<file path="config.mk">
export PLATFORM = ihp-sg13g2
export DESIGN_NAME = hazard_ctrl
export DESIGN_NICKNAME = d
export VERILOG_FILES = /design/src/rtl/hazard_pkg.sv /design/src/rtl/hazard_mdu_timer.sv /design/src/rtl/hazard_ctrl.sv
export SDC_FILE = /design/constraint.sdc
export NUM_CORES = 1
export LEC_CHECK = 0
export BUFFER_PORTS_ARGS = -buffer_cell sg13g2_buf_2
export CORE_AREA = 18 18 81 84
export CTS_CLUSTER_SIZE = 7
export DETAILED_ROUTE_END_ITERATION = 10
export DIE_AREA = 0 0 99 102
export HOLD_SLACK_MARGIN = 0.12
export PLACE_DENSITY = 0.47
export SLEW_MARGIN = 20
export SYNTH_ARGS = -nofsm -noshare
export SYNTH_HDL_FRONTEND = slang
export SYNTH_HIERARCHICAL = 1
export SYNTH_SLANG_ARGS = --single-unit
</file>
<file path="constraint.sdc">
create_clock -name clk -period 0.8 [get_ports clk]
set_clock_uncertainty 0.2 [all_clocks]
set_input_delay 0.12 -clock clk [delete_from_list [all_inputs] [get_ports clk]]
set_output_delay 0.12 -clock clk [all_outputs]
set_load 0.01 [all_outputs]
</file>
<file path="src/rtl/hazard_pkg.sv">
// Shared pipeline definitions for the hazard controller: MDU FSM state
// encoding, the hard-wired zero register and default MDU timing.
package hazard_pkg;

  typedef enum logic {
    IDLE = 1'b0,
    BUSY = 1'b1
  } mdu_state_e;

  localparam logic [4:0] REG_ZERO    = 5'd0;
  localparam int         MDU_LAT_DEF = 4;
  localparam int         CNT_W_DEF   = 4;

  // True when an ID-stage source is actually read and names the EX destination.
  function automatic logic src_match(input logic       use_src,
                                     input logic [4:0] src,
                                     input logic [4:0] dst);
    return use_src && (src == dst);
  endfunction

endpackage : hazard_pkg

</file>
<file path="src/rtl/hazard_mdu_timer.sv">
// MDU front-end hold sequencer: a start pulse in IDLE holds BUSY for exactly
// MDU_LAT cycles; starts seen while BUSY are ignored.
module hazard_mdu_timer
  import hazard_pkg::*;
#(
  parameter int MDU_LAT = MDU_LAT_DEF,
  parameter int CNT_W   = CNT_W_DEF
) (
  input  logic clk,
  input  logic rst_n,
  input  logic start_i,
  output logic busy_o
);

  mdu_state_e       state_q, state_d;
  logic [CNT_W-1:0] cnt_q, cnt_d;

  // NOTE: state registers use non-blocking (<=) so every flop samples the
  // pre-edge values; blocking here would create order-dependent races.
  always_ff @(posedge clk or negedge rst_n) begin
    if (!rst_n) begin
      state_q <= IDLE;
      cnt_q   <= '0;
    end else begin
      state_q <= state_d;
      cnt_q   <= cnt_d;
    end
  end

  // NOTE: every signal gets a default before the case so no path leaves it
  // unassigned, which would otherwise infer a latch.
  always_comb begin
    state_d = state_q;
    cnt_d   = cnt_q;
    busy_o  = 1'b0;
    unique case (state_q)
      IDLE: begin
        if (start_i) begin
          state_d = BUSY;
          cnt_d   = CNT_W'(MDU_LAT - 1);
        end
      end
      BUSY: begin
        busy_o = 1'b1;
        if (cnt_q == '0) begin
          state_d = IDLE;
        end else begin
          cnt_d = cnt_q - CNT_W'(1);
        end
      end
      default: begin
        state_d = IDLE;
        cnt_d   = '0;
      end
    endcase
  end

endmodule : hazard_mdu_timer

</file>
<file path="src/rtl/hazard_ctrl.sv">
// Pipeline hazard controller: load-use bubble, taken-branch squash and MDU
// front-end stall. Define HAZARD_PERF_EN to add saturating event counters.
module hazard_ctrl
  import hazard_pkg::*;
#(
  parameter int MDU_LAT = MDU_LAT_DEF,
  parameter int CNT_W   = CNT_W_DEF
) (
  input  logic       clk,
  input  logic       rst_n,
  input  logic [4:0] rs_ID,
  input  logic [4:0] rt_ID,
  input  logic       useRs_ID,
  input  logic       useRt_ID,
  input  logic       regWr_EX,
  input  logic       Wrback_EX,
  input  logic [4:0] dst_EX,
  input  logic       mduStart_EX,
  input  logic       brTaken_EX,
  output logic       stall_PC,
  output logic       stall_IFID,
  output logic       Flush_IFID,
  output logic       Flush_ID,
  output logic       mdu_busy
`ifdef HAZARD_PERF_EN
  ,
  output logic [31:0] perf_lu_cnt,
  output logic [31:0] perf_mdu_cnt,
  output logic [31:0] perf_flush_cnt
`endif
);

  logic lu;
  logic busy;
  logic mdu_start;
  logic stall;

  assign lu = regWr_EX & Wrback_EX & (dst_EX != REG_ZERO) &
              (src_match(useRs_ID, rs_ID, dst_EX) |
               src_match(useRt_ID, rt_ID, dst_EX));

  // A taken branch squashes the MDU op too: it was issued on the wrong path.
  assign mdu_start = mduStart_EX & ~brTaken_EX;

  hazard_mdu_timer #(
    .MDU_LAT (MDU_LAT),
    .CNT_W   (CNT_W)
  ) u_mdu_timer (
    .clk     (clk),
    .rst_n   (rst_n),
    .start_i (mdu_start),
    .busy_o  (busy)
  );

  // Outputs are gated by rst_n so the combinational lu/branch paths stay
  // quiet while the pipeline is held in reset.
  assign stall      = rst_n & (busy | (lu & ~brTaken_EX));
  assign stall_PC   = stall;
  assign stall_IFID = stall;
  assign Flush_ID   = rst_n & (busy | lu | brTaken_EX);
  assign Flush_IFID = rst_n & brTaken_EX & ~busy;
  assign mdu_busy   = rst_n & busy;

`ifdef HAZARD_PERF_EN
  logic [31:0] perf_lu_q, perf_mdu_q, perf_flush_q;

  always_ff @(posedge clk or negedge rst_n) begin
    if (!rst_n) begin
      perf_lu_q    <= '0;
      perf_mdu_q   <= '0;
      perf_flush_q <= '0;
    end else begin
      if (lu && !brTaken_EX && (perf_lu_q != '1)) perf_lu_q <= perf_lu_q + 32'd1;
      if (busy && (perf_mdu_q != '1))              perf_mdu_q <= perf_mdu_q + 32'd1;
      if (brTaken_EX && (perf_flush_q != '1))      perf_flush_q <= perf_flush_q + 32'd1;
    end
  end

  assign perf_lu_cnt    = perf_lu_q;
  assign perf_mdu_cnt   = perf_mdu_q;
  assign perf_flush_cnt = perf_flush_q;
`endif

endmodule : hazard_ctrl

</file>
==> results_dict.tcl, run 1 <==
set metrics [dict create \
    dieArea_um2 10100 \
    dr_wl_metal3_um 1090 \
    path_max_fanout 3 \
    fp.dieH_um 102 \
    arrival_ns 0.81 \
    postLayoutCoreUtil_pct 34.8 \
    cts_made_buffers 3 \
    hold_viol 0 \
    relSlewSlack_pct 95.4 \
    ys_ff_latch 5 \
    port_buffers 27 \
    dr.pass1.iters 4 \
    clkTransAtPathRegs_ns 0.04 \
    drcViolationCount 0 \
    drt_iter0_drc 10 \
    swShare_pct 29.5 \
    drv_slew 0 \
    core_area_um2 4010 \
    synth_area_leaders "dfrbpq_1 (31%), xor2_1 (15%), o21ai_1 (9.2%)" \
    peakVddDrop_v 0.0121 \
    vias 518 \
    via_per_inst 4.84 \
    syn_nets 80 \
    status "finished, violations left" \
    htreeDepth 1 \
    grt-ovfl-total 0 \
    finalInstanceArea_um2 1390 \
    grt_pass1_wl_um 3690 \
    setup_viol 10 \
    synth.avg_cell_area_um2 13.8 \
    critPathRequiredTime_ns 0.48 \
    wl_metal2_um 1220 \
    layoutNonFillerInstCount 107 \
    worst_slack_ns -0.333 \
    period_minus_slack_ns 1.13 \
    antenna_left 0 \
    ys_types 22 \
    leakagePower_uw 0.173 \
    clock_latency_ns 0.15 \
    dr_wl_metal4_um 23 \
    antenna_cells 0 \
    die_x_um 99 \
    yosysSeqAreaShare_pct 31.1 \
    grt_setup_unrepaired "yes" \
    syn_area_um2 787 \
    yosysTopAreaCell "dfrbpq_1" \
    initial_utilization_pct 19.6 \
    dpl_cell_area_um2 1130 \
    critPathCaptureType "output pin" \
    syn_inst 57 \
    violations "negative setup slack" \
    power.density_nw_per_um2 999 \
    detail_route.wl_per_cell_um 21.9 \
    synth_top_cell_area_share_pct 31.1 \
    synth_warnings 4 \
    dp_cells 97 \
    clock-sinks 5 \
    p_int_uw 981 \
    p_switching_uw 411 \
    p_clk_share_pct 10.3 \
    cp-start-kind "primary input" \
    fin_crit_sh_pct 142 \
    nWellTaps 0 \
    antenna_found_initial 0 \
    drt_wl_total_um 2340 \
    cts_tree "built" \
    fmax_mhz 882 \
    ios 28 \
    place_ws_ns -0.334 \
    crit_type "primary input to output pin" \
    drive_above_1_share_pct 43.9 \
    cts_root_buf "buf_2" \
    cts.path.max_buffers 2 \
    grt_max_degree 9 \
    seq_power_share_pct 34.9 \
    tightestPinTransition_ns 0.115 \
    power_frac_comb_pct 54.8 \
    maxCapViolCount 0 \
    layout.nets 131 \
    place_hpwl_um 1810 \
    fp-row-count 17 \
    syn2layout_area_growth_pct 77.0 \
    fillers 274 \
    drv_fanout 0 \
    grtUsageTotal_pct 3.43 \
    gp_congestion 0.553 \
    holdWs_ns 0.0885 \
    grt_pass1_vias 591 \
    hold_class "primary input to async pin" \
]
power by group through the flow:
stage | sequential, uW | clock (uW) | combinational, uW
after CTS | 485 | 147 | 623
after global placement | 480 | 0 | 453
after global routing | 498 | 161 | 833
after floorplan | 503 | 0 | 207
after detailed placement | 482 | 0 | 454
final | 486 | 144 | 762
layout by cell type, fill, tap and decap left out, types with 2 or more instances in the layout:
cell,count
buf_2,31
buf_1,12
xor2_1,8
o21ai_1,8
inv_1,5
buf_8,5
dfrbpq_1,4
and2_1,3
nand2b_1,3
nor2_2,3
nand3_1,3
nor4_2,2
xnor2_1,2
a22oi_1,2
buf_16,2
or2_1,2
nor2_1,2
cells in the mapped netlist:
| cell type | count |
|---|---|
| inv_1 | 4 |
| a21oi_1 | 1 |
| nor2_2 | 1 |
| o21ai_1 | 8 |
| or4_1 | 1 |
| dfrbpq_1 | 5 |
| and2_1 | 3 |
| nand2b_1 | 3 |
| nand3_1 | 3 |
| a221oi_1 | 1 |
| nand2_1 | 2 |
| nor2b_1 | 1 |
| xnor2_1 | 2 |
| a22oi_1 | 2 |
| inv_2 | 1 |
| nor2_1 | 4 |
| and3_1 | 1 |
| xor2_1 | 8 |
| nor3_1 | 1 |
| buf_1 | 1 |
| or2_1 | 2 |
| nor4_2 | 2 |
area by class of cell:
class	instances	area [um^2]	share of cell area, %
multi-input cells	46	524	37.6
inverters	5	39.9	2.86
clock inverters	1	5.44	0.391
clock buffers	3	27.2	1.95
flip-flops and latches	5	247	17.7
repair buffers	47	550	39.5
state kept, by name, indices dropped and copies added (netlist names):
| signal | flops |
|---|---|
| u_mdu_timer/state_q | 1 |
| u_mdu_timer/cnt_q | 4 |
logic make-up after synthesis:
family | share of synthesized area [%]
and+or+nand+nor | 30.9
AOI/OAI and AO/OA | 15.0
xor gates and xnor gates | 18.4
buffers and inverters | 4.61
DFF | 31.1
timing repair:
action / CTS / global route
endpoints found under the hold margin: 7 / 5
resized for setup: 16 / 9
pin swaps: 8 / 6
endpoints found under the setup margin: 10 / 10
setup buffers: 3 / 5
layer usage:
layer,part of all wire (%),GRT usage (%)
Metal5,0,0
Metal4,0.98,0
Metal3,47,6.17
Metal2,52,7.66
through the flow:
step,setup TNS (ns),power (uW)
2_1_floorplan,-0.495,710
3_3_place_gp,-1.36,934
3_5_place_dp,-1.37,935
4_1_cts,-1.74,1250
5_1_grt,-2.43,1490
6_report,-1.88,1390
path summary, 6_finish.rpt:
path                       slack [ns]              endpoint            startpoint  depth (start not counted)
max                             -0.33              Flush_ID             dst_EX[0]                          7
min                              0.09   u_mdu_timer/state_q                 rst_n                          2
max reg2reg                     -0.14  u_mdu_timer/cnt_q[3]   u_mdu_timer/state_q                          6
min reg2reg                      0.09  u_mdu_timer/cnt_q[3]  u_mdu_timer/cnt_q[3]                          2
max in group asynchronous        0.28  u_mdu_timer/cnt_q[0]                 rst_n                          2
min in group clk                 0.09  u_mdu_timer/cnt_q[3]  u_mdu_timer/cnt_q[3]                          2
worst max-delay path: stages:
cell and delay, ns:
buf_16 0.06, xor2_1 0.11, nor4_2 0.15, a22oi_1 0.11, buf_1 0.09, o21ai_1 0.08
buf_2 0.10
(Power assumes the default switching activity.)
==> run 2, diff against run 1 <==
- CTS_BUF_LIST: not set -> sg13g2_buf_8
==> run 2 against run 1 <==
Against the previous run:
- the flow still finishes with violations (negative setup slack)
- count of clock-buffer cells in the layout unchanged
- total power increased by 16%
- worst setup slack got worse by 0.0036 ns
- sequential power increased by 3%
- wire length increased by 6.0%
- critical path depth unchanged
- register-to-register slack improved by 0.07 ns
- global-route usage increased by 0.10 points
- first-iteration DRC count increased by 130%
- utilization increased by 1.3 points
- via count increased by 5.4%
- maximum frequency decreased by 0.32%
- critical endpoint unchanged
==> results_dict.tcl, run 2 (synthesis results as in run 1) <==
set metrics [dict create \
    swShare_pct 27.6 \
    mostFrequentLayoutCell "buf_2" \
    grt_setup_unrepaired "yes" \
    htreeDepth 1 \
    grt_pass1_vias 580 \
    clkTransAtPathRegs_ns 0.02 \
    critPathCaptureType "output pin" \
    grt-ovfl-total 0 \
    fp.dieH_um 102 \
    cts_root_buf "buf_8" \
    crit_type "primary input to output pin" \
    tightestPinTransition_ns 0.115 \
    arrival_ns 0.82 \
    core_area_um2 4010 \
    p_switching_uw 448 \
    fp-row-count 17 \
    detail_route.wl_per_cell_um 23.2 \
    die_x_um 99 \
    drcViolationCount 0 \
    hold_class "register to register" \
    hold_viol 0 \
    status "finished, violations left" \
    largestRegisters "u_mdu_timer/cnt_q (4), u_mdu_timer/state_q (1)" \
    cts_made_buffers 3 \
    drv_fanout 0 \
    path_max_fanout 3 \
    largest_register_ffs 4 \
    ios 28 \
    antenna_found_initial 0 \
    drive_above_1_share_pct 49.5 \
    layout.nets 131 \
    antenna_left 0 \
    grt_max_degree 9 \
    dr.pass1.iters 4 \
    initial_utilization_pct 19.6 \
    postLayoutCoreUtil_pct 36.0 \
    period_minus_slack_ns 1.14 \
    critPathRequiredTime_ns 0.48 \
    setup_viol 9 \
    antenna_cells 0 \
    via_per_inst 5.10 \
    grt_pass1_wl_um 3740 \
    grtUsageTotal_pct 3.54 \
    fmax_mhz 880 \
    maxCapViolCount 0 \
    regMostFlops "u_mdu_timer/cnt_q" \
    layout_common_cells "buf_2 (26), buf_1 (12), buf_8 (10), xor2_1 (8), o21ai_1 (8)" \
    port_buffers 27 \
    cts_tree "built" \
    holdWs_ns 0.0791 \
    place_ws_ns -0.334 \
    relSlewSlack_pct 95.4 \
    nWellTaps 0 \
    vias 546 \
    drt_wl_total_um 2480 \
    dieArea_um2 10100 \
    clock-sinks 5 \
    cp-start-kind "primary input" \
    p_int_uw 1170 \
    clock_latency_ns 0.12 \
    fin_crit_sh_pct 142 \
    cts.path.max_buffers 2 \
    violations "negative setup slack" \
    worst_slack_ns -0.337 \
    syn2layout_area_growth_pct 83.4 \
    gp_congestion 0.553 \
    seq_power_share_pct 30.9 \
    drv_slew 0 \
    p_clk_share_pct 23.1 \
    power.density_nw_per_um2 1120 \
    peakVddDrop_v 0.0154 \
    power_frac_comb_pct 46.0 \
    place_hpwl_um 1810 \
    leakagePower_uw 0.173 \
    drt_iter0_drc 23 \
]
run 2: worst max-delay path: stages:
cell and delay [ns]:
buf_16 0.06, xor2_1 0.11, nor4_2 0.15, a22oi_1 0.11, buf_1 0.09, o21ai_1 0.08, buf_2 0.10
run 2: cell type report:
class,instances,area [um^2]
repair buffers,47,548
fillers,263,2570
clock buffers,3,70.8
clock inverters,1,5.44
flip-flops and latches,5,254
inverters,5,32.7
multi-input cells,46,533
run 2: path summary, 6_finish.rpt:
path	startpoint	endpoint	slack, ns	cells past startpoint
setup / recovery	dst_EX[0]	Flush_ID	-0.34	7
hold / removal	u_mdu_timer/cnt_q[3]	u_mdu_timer/cnt_q[3]	0.08	2
setup reg to reg	u_mdu_timer/state_q	u_mdu_timer/cnt_q[3]	-0.07	5
hold reg to reg	u_mdu_timer/cnt_q[3]	u_mdu_timer/cnt_q[3]	0.08	2
max in group asynchronous	rst_n	u_mdu_timer/cnt_q[0]	0.28	2
min in group asynchronous	rst_n	u_mdu_timer/state_q	0.09	2
run 2: power groups by stage:
stage                     Clock, uW  Sequential, uW  Combinational (uW)
final                           375             501                 745
after global routing            392             513                 803
after CTS                       376             496                 647
after detailed placement          0             482                 454
after global placement            0             480                 453
after floorplan                   0             503                 207
run 2: per-layer routing:
layer   up-vias  GRT usage, %  routed length [um]
Metal5        -             0                   0
Metal4        0             0                  39
Metal3       13          6.21                1120
Metal2      231          8.09                1320
Metal1      302             -                   -
run 2: repair_timing:
| item | in CTS | in global routing |
|---|---|---|
| setup buffers | 2 | 5 |
| endpoints found under the setup margin | 10 | 10 |
| resized for setup | 16 | 13 |
| hold endpoints to repair | 1 | 6 |
| pin swaps | 7 | 8 |
run 2: metrics by stage:
stage | TNS [ns] | instance area (um^2) | total power, uW | instances
2_1_floorplan | -0.495 | 787 | 710 | 57
3_3_place_gp | -1.36 | 1130 | 934 | 97
3_5_place_dp | -1.37 | 1130 | 935 | 97
4_1_cts | -1.34 | 1370 | 1520 | 103
5_1_grt | -1.83 | 1440 | 1710 | 107
6_report | -1.40 | 1440 | 1620 | 107
==> run 3, diff against run 2 <==
- SKIP_CTS_REPAIR_TIMING: not set -> 1
==> run 3 against run 2 <==
Against the previous run:
- sequential share of layout area rose by 1.1 points
- final area decreased by 5.7%
- largest cell class is now multi-input gates
- wire length fell by 3.4%
- die area unchanged
- cell count is 2.8% lower
- clock power about the same
- critical path depth unchanged
- critical endpoint unchanged
- the flow still finishes with violations (negative setup slack)
- hold slack about the same
==> results_dict.tcl, run 3 (synthesis results as in run 1) <==
set metrics [dict create \
    worstPathCellList "buf_16, xor2_1, nor4_2, a22oi_1, buf_1, o21ai_1, buf_2" \
    drv_fanout 0 \
    fp-row-count 17 \
    clock-sinks 5 \
    fin_crit_sh_pct 141 \
    cts_root_buf "buf_8" \
    regMostFlops "u_mdu_timer/cnt_q" \
    critPathTopFamily "buffers and inverters" \
    maxCapViolCount 0 \
    min_from "u_mdu_timer/cnt_q[3]" \
    grt_setup_unrepaired "yes" \
    htreeDepth 1 \
    drcViolationCount 0 \
    dr_wl_metal4_um 21 \
    slowest_stage "nor4_2" \
    grt-ovfl-total 0 \
    tightestPinTransition_ns 0.111 \
    cts_made_buffers 3 \
    crit_type "primary input to output pin" \
    antenna_found_initial 0 \
    critPathCaptureType "output pin" \
    setup_viol 7 \
    nWellTaps 0 \
    grt_pass1_wl_um 3440 \
    status "finished, violations left" \
    wl_metal2_um 1290 \
    max_stage_delay_ns 0.15 \
    hold_viol 0 \
    fp.dieH_um 102 \
    antenna_left 0 \
    layout_common_cells "buf_2 (27), buf_1 (12), xor2_1 (8), o21ai_1 (8), buf_8 (7)" \
    antenna_cells 0 \
    arrival_ns 0.81 \
    clkTransAtPathRegs_ns 0.02 \
    largestRegisters "u_mdu_timer/cnt_q (4), u_mdu_timer/state_q (1)" \
    cp-start-kind "primary input" \
    detail_route.wl_per_cell_um 23.0 \
    peakVddDrop_v 0.0162 \
    drive_above_1_share_pct 47.1 \
    core_area_um2 4010 \
    place_hpwl_um 1810 \
    hold_class "register to register" \
    vias 521 \
    violations "negative setup slack" \
    dr.pass1.iters 4 \
    layoutNonFillerInstCount 104 \
    dr_wl_metal3_um 1080 \
    power.density_nw_per_um2 1080 \
    postLayoutCoreUtil_pct 34.0 \
    relSlewSlack_pct 95.6 \
    mostFrequentLayoutCell "buf_2" \
    port_buffers 27 \
    drt_iter0_drc 56 \
    drv_slew 0 \
    critPathRequiredTime_ns 0.48 \
    ios 28 \
    die_x_um 99 \
    leakagePower_uw 0.175 \
    period_minus_slack_ns 1.13 \
    gp_congestion 0.553 \
    cts.path.max_buffers 2 \
    cts_tree "built" \
    grtUsageTotal_pct 3.20 \
    crit_buf_inv 3 \
    path_max_fanout 3 \
    place_ws_ns -0.334 \
    grt_pass1_vias 563 \
    initial_utilization_pct 19.6 \
    largest_register_ffs 4 \
    fmax_mhz 886 \
    dieArea_um2 10100 \
    clock_latency_ns 0.12 \
    holdWs_ns 0.0793 \
    via_per_inst 5.01 \
    syn2layout_area_growth_pct 73.0 \
    dp_cells 97 \
    grt_max_degree 9 \
    crit_start "dst_EX[0]" \
    worst_slack_ns -0.329 \
    drt_wl_total_um 2400 \
    r2r_start "u_mdu_timer/state_q" \
    layout.nets 128 \
]
## run 3: cell count changes in the layout (fill, tap and decap cells not counted)
cell     previous run  this run
a21oi_1             0         1
buf_4               1         0
buf_8              10         7
a21oi_2             1         0
buf_2              26        27
## run 3: worst paths after layout
path,to,slack (ns),cells past startpoint
setup / recovery,Flush_ID,-0.33,7
max in group asynchronous,u_mdu_timer/cnt_q[0],0.25,2
hold reg to reg,u_mdu_timer/cnt_q[3],0.08,2
hold / removal,u_mdu_timer/cnt_q[3],0.08,2
setup reg to reg,u_mdu_timer/cnt_q[2],-0.02,4
min in group asynchronous,u_mdu_timer/state_q,0.12,2
## run 3: layout make-up
class,instances,area [um^2]
Clock buffer,3,70.8
Clock inverter,1,5.44
Fill cell,275,2650
Inverter,5,32.7
Multi-Input combinational cell,46,528
Sequential cell,5,254
Timing Repair Buffer,44,472
## run 3: per-stage QoR
step	TNS (ns)	total power, uW	cell area, um^2
final	-1.24	1470	1360
after global routing	-1.66	1560	1360
after CTS	-1.56	1320	1210
after detailed placement	-1.37	935	1130
after global placement	-1.36	934	1130
after floorplan	-0.495	710	787
## run 3: worst min-delay path: stages, from the launching register on
cell,delay [ns]
dfrbpq_2,0.18
inv_1,0.03
a221oi_1,0.03
## run 3: metal layers
| layer | vias to the layer above | part of all wire (%) | global-route usage [%] |
|---|---|---|---|
| Metal1 | 293 | - | - |
| Metal2 | 220 | 54 | 6.63 |
| Metal3 | 8 | 45 | 6.17 |
| Metal4 | 0 | 0.88 | 0 |
| Metal5 | - | 0 | 0 |
## run 3: report_power, final
part / total, uW / switching, uW / internal (uW)
Clock: 376 / 97.2 / 279
Sequential: 508 / 52.6 / 455
Combinational: 591 / 263 / 328
Total: 1470 / 412 / 1060
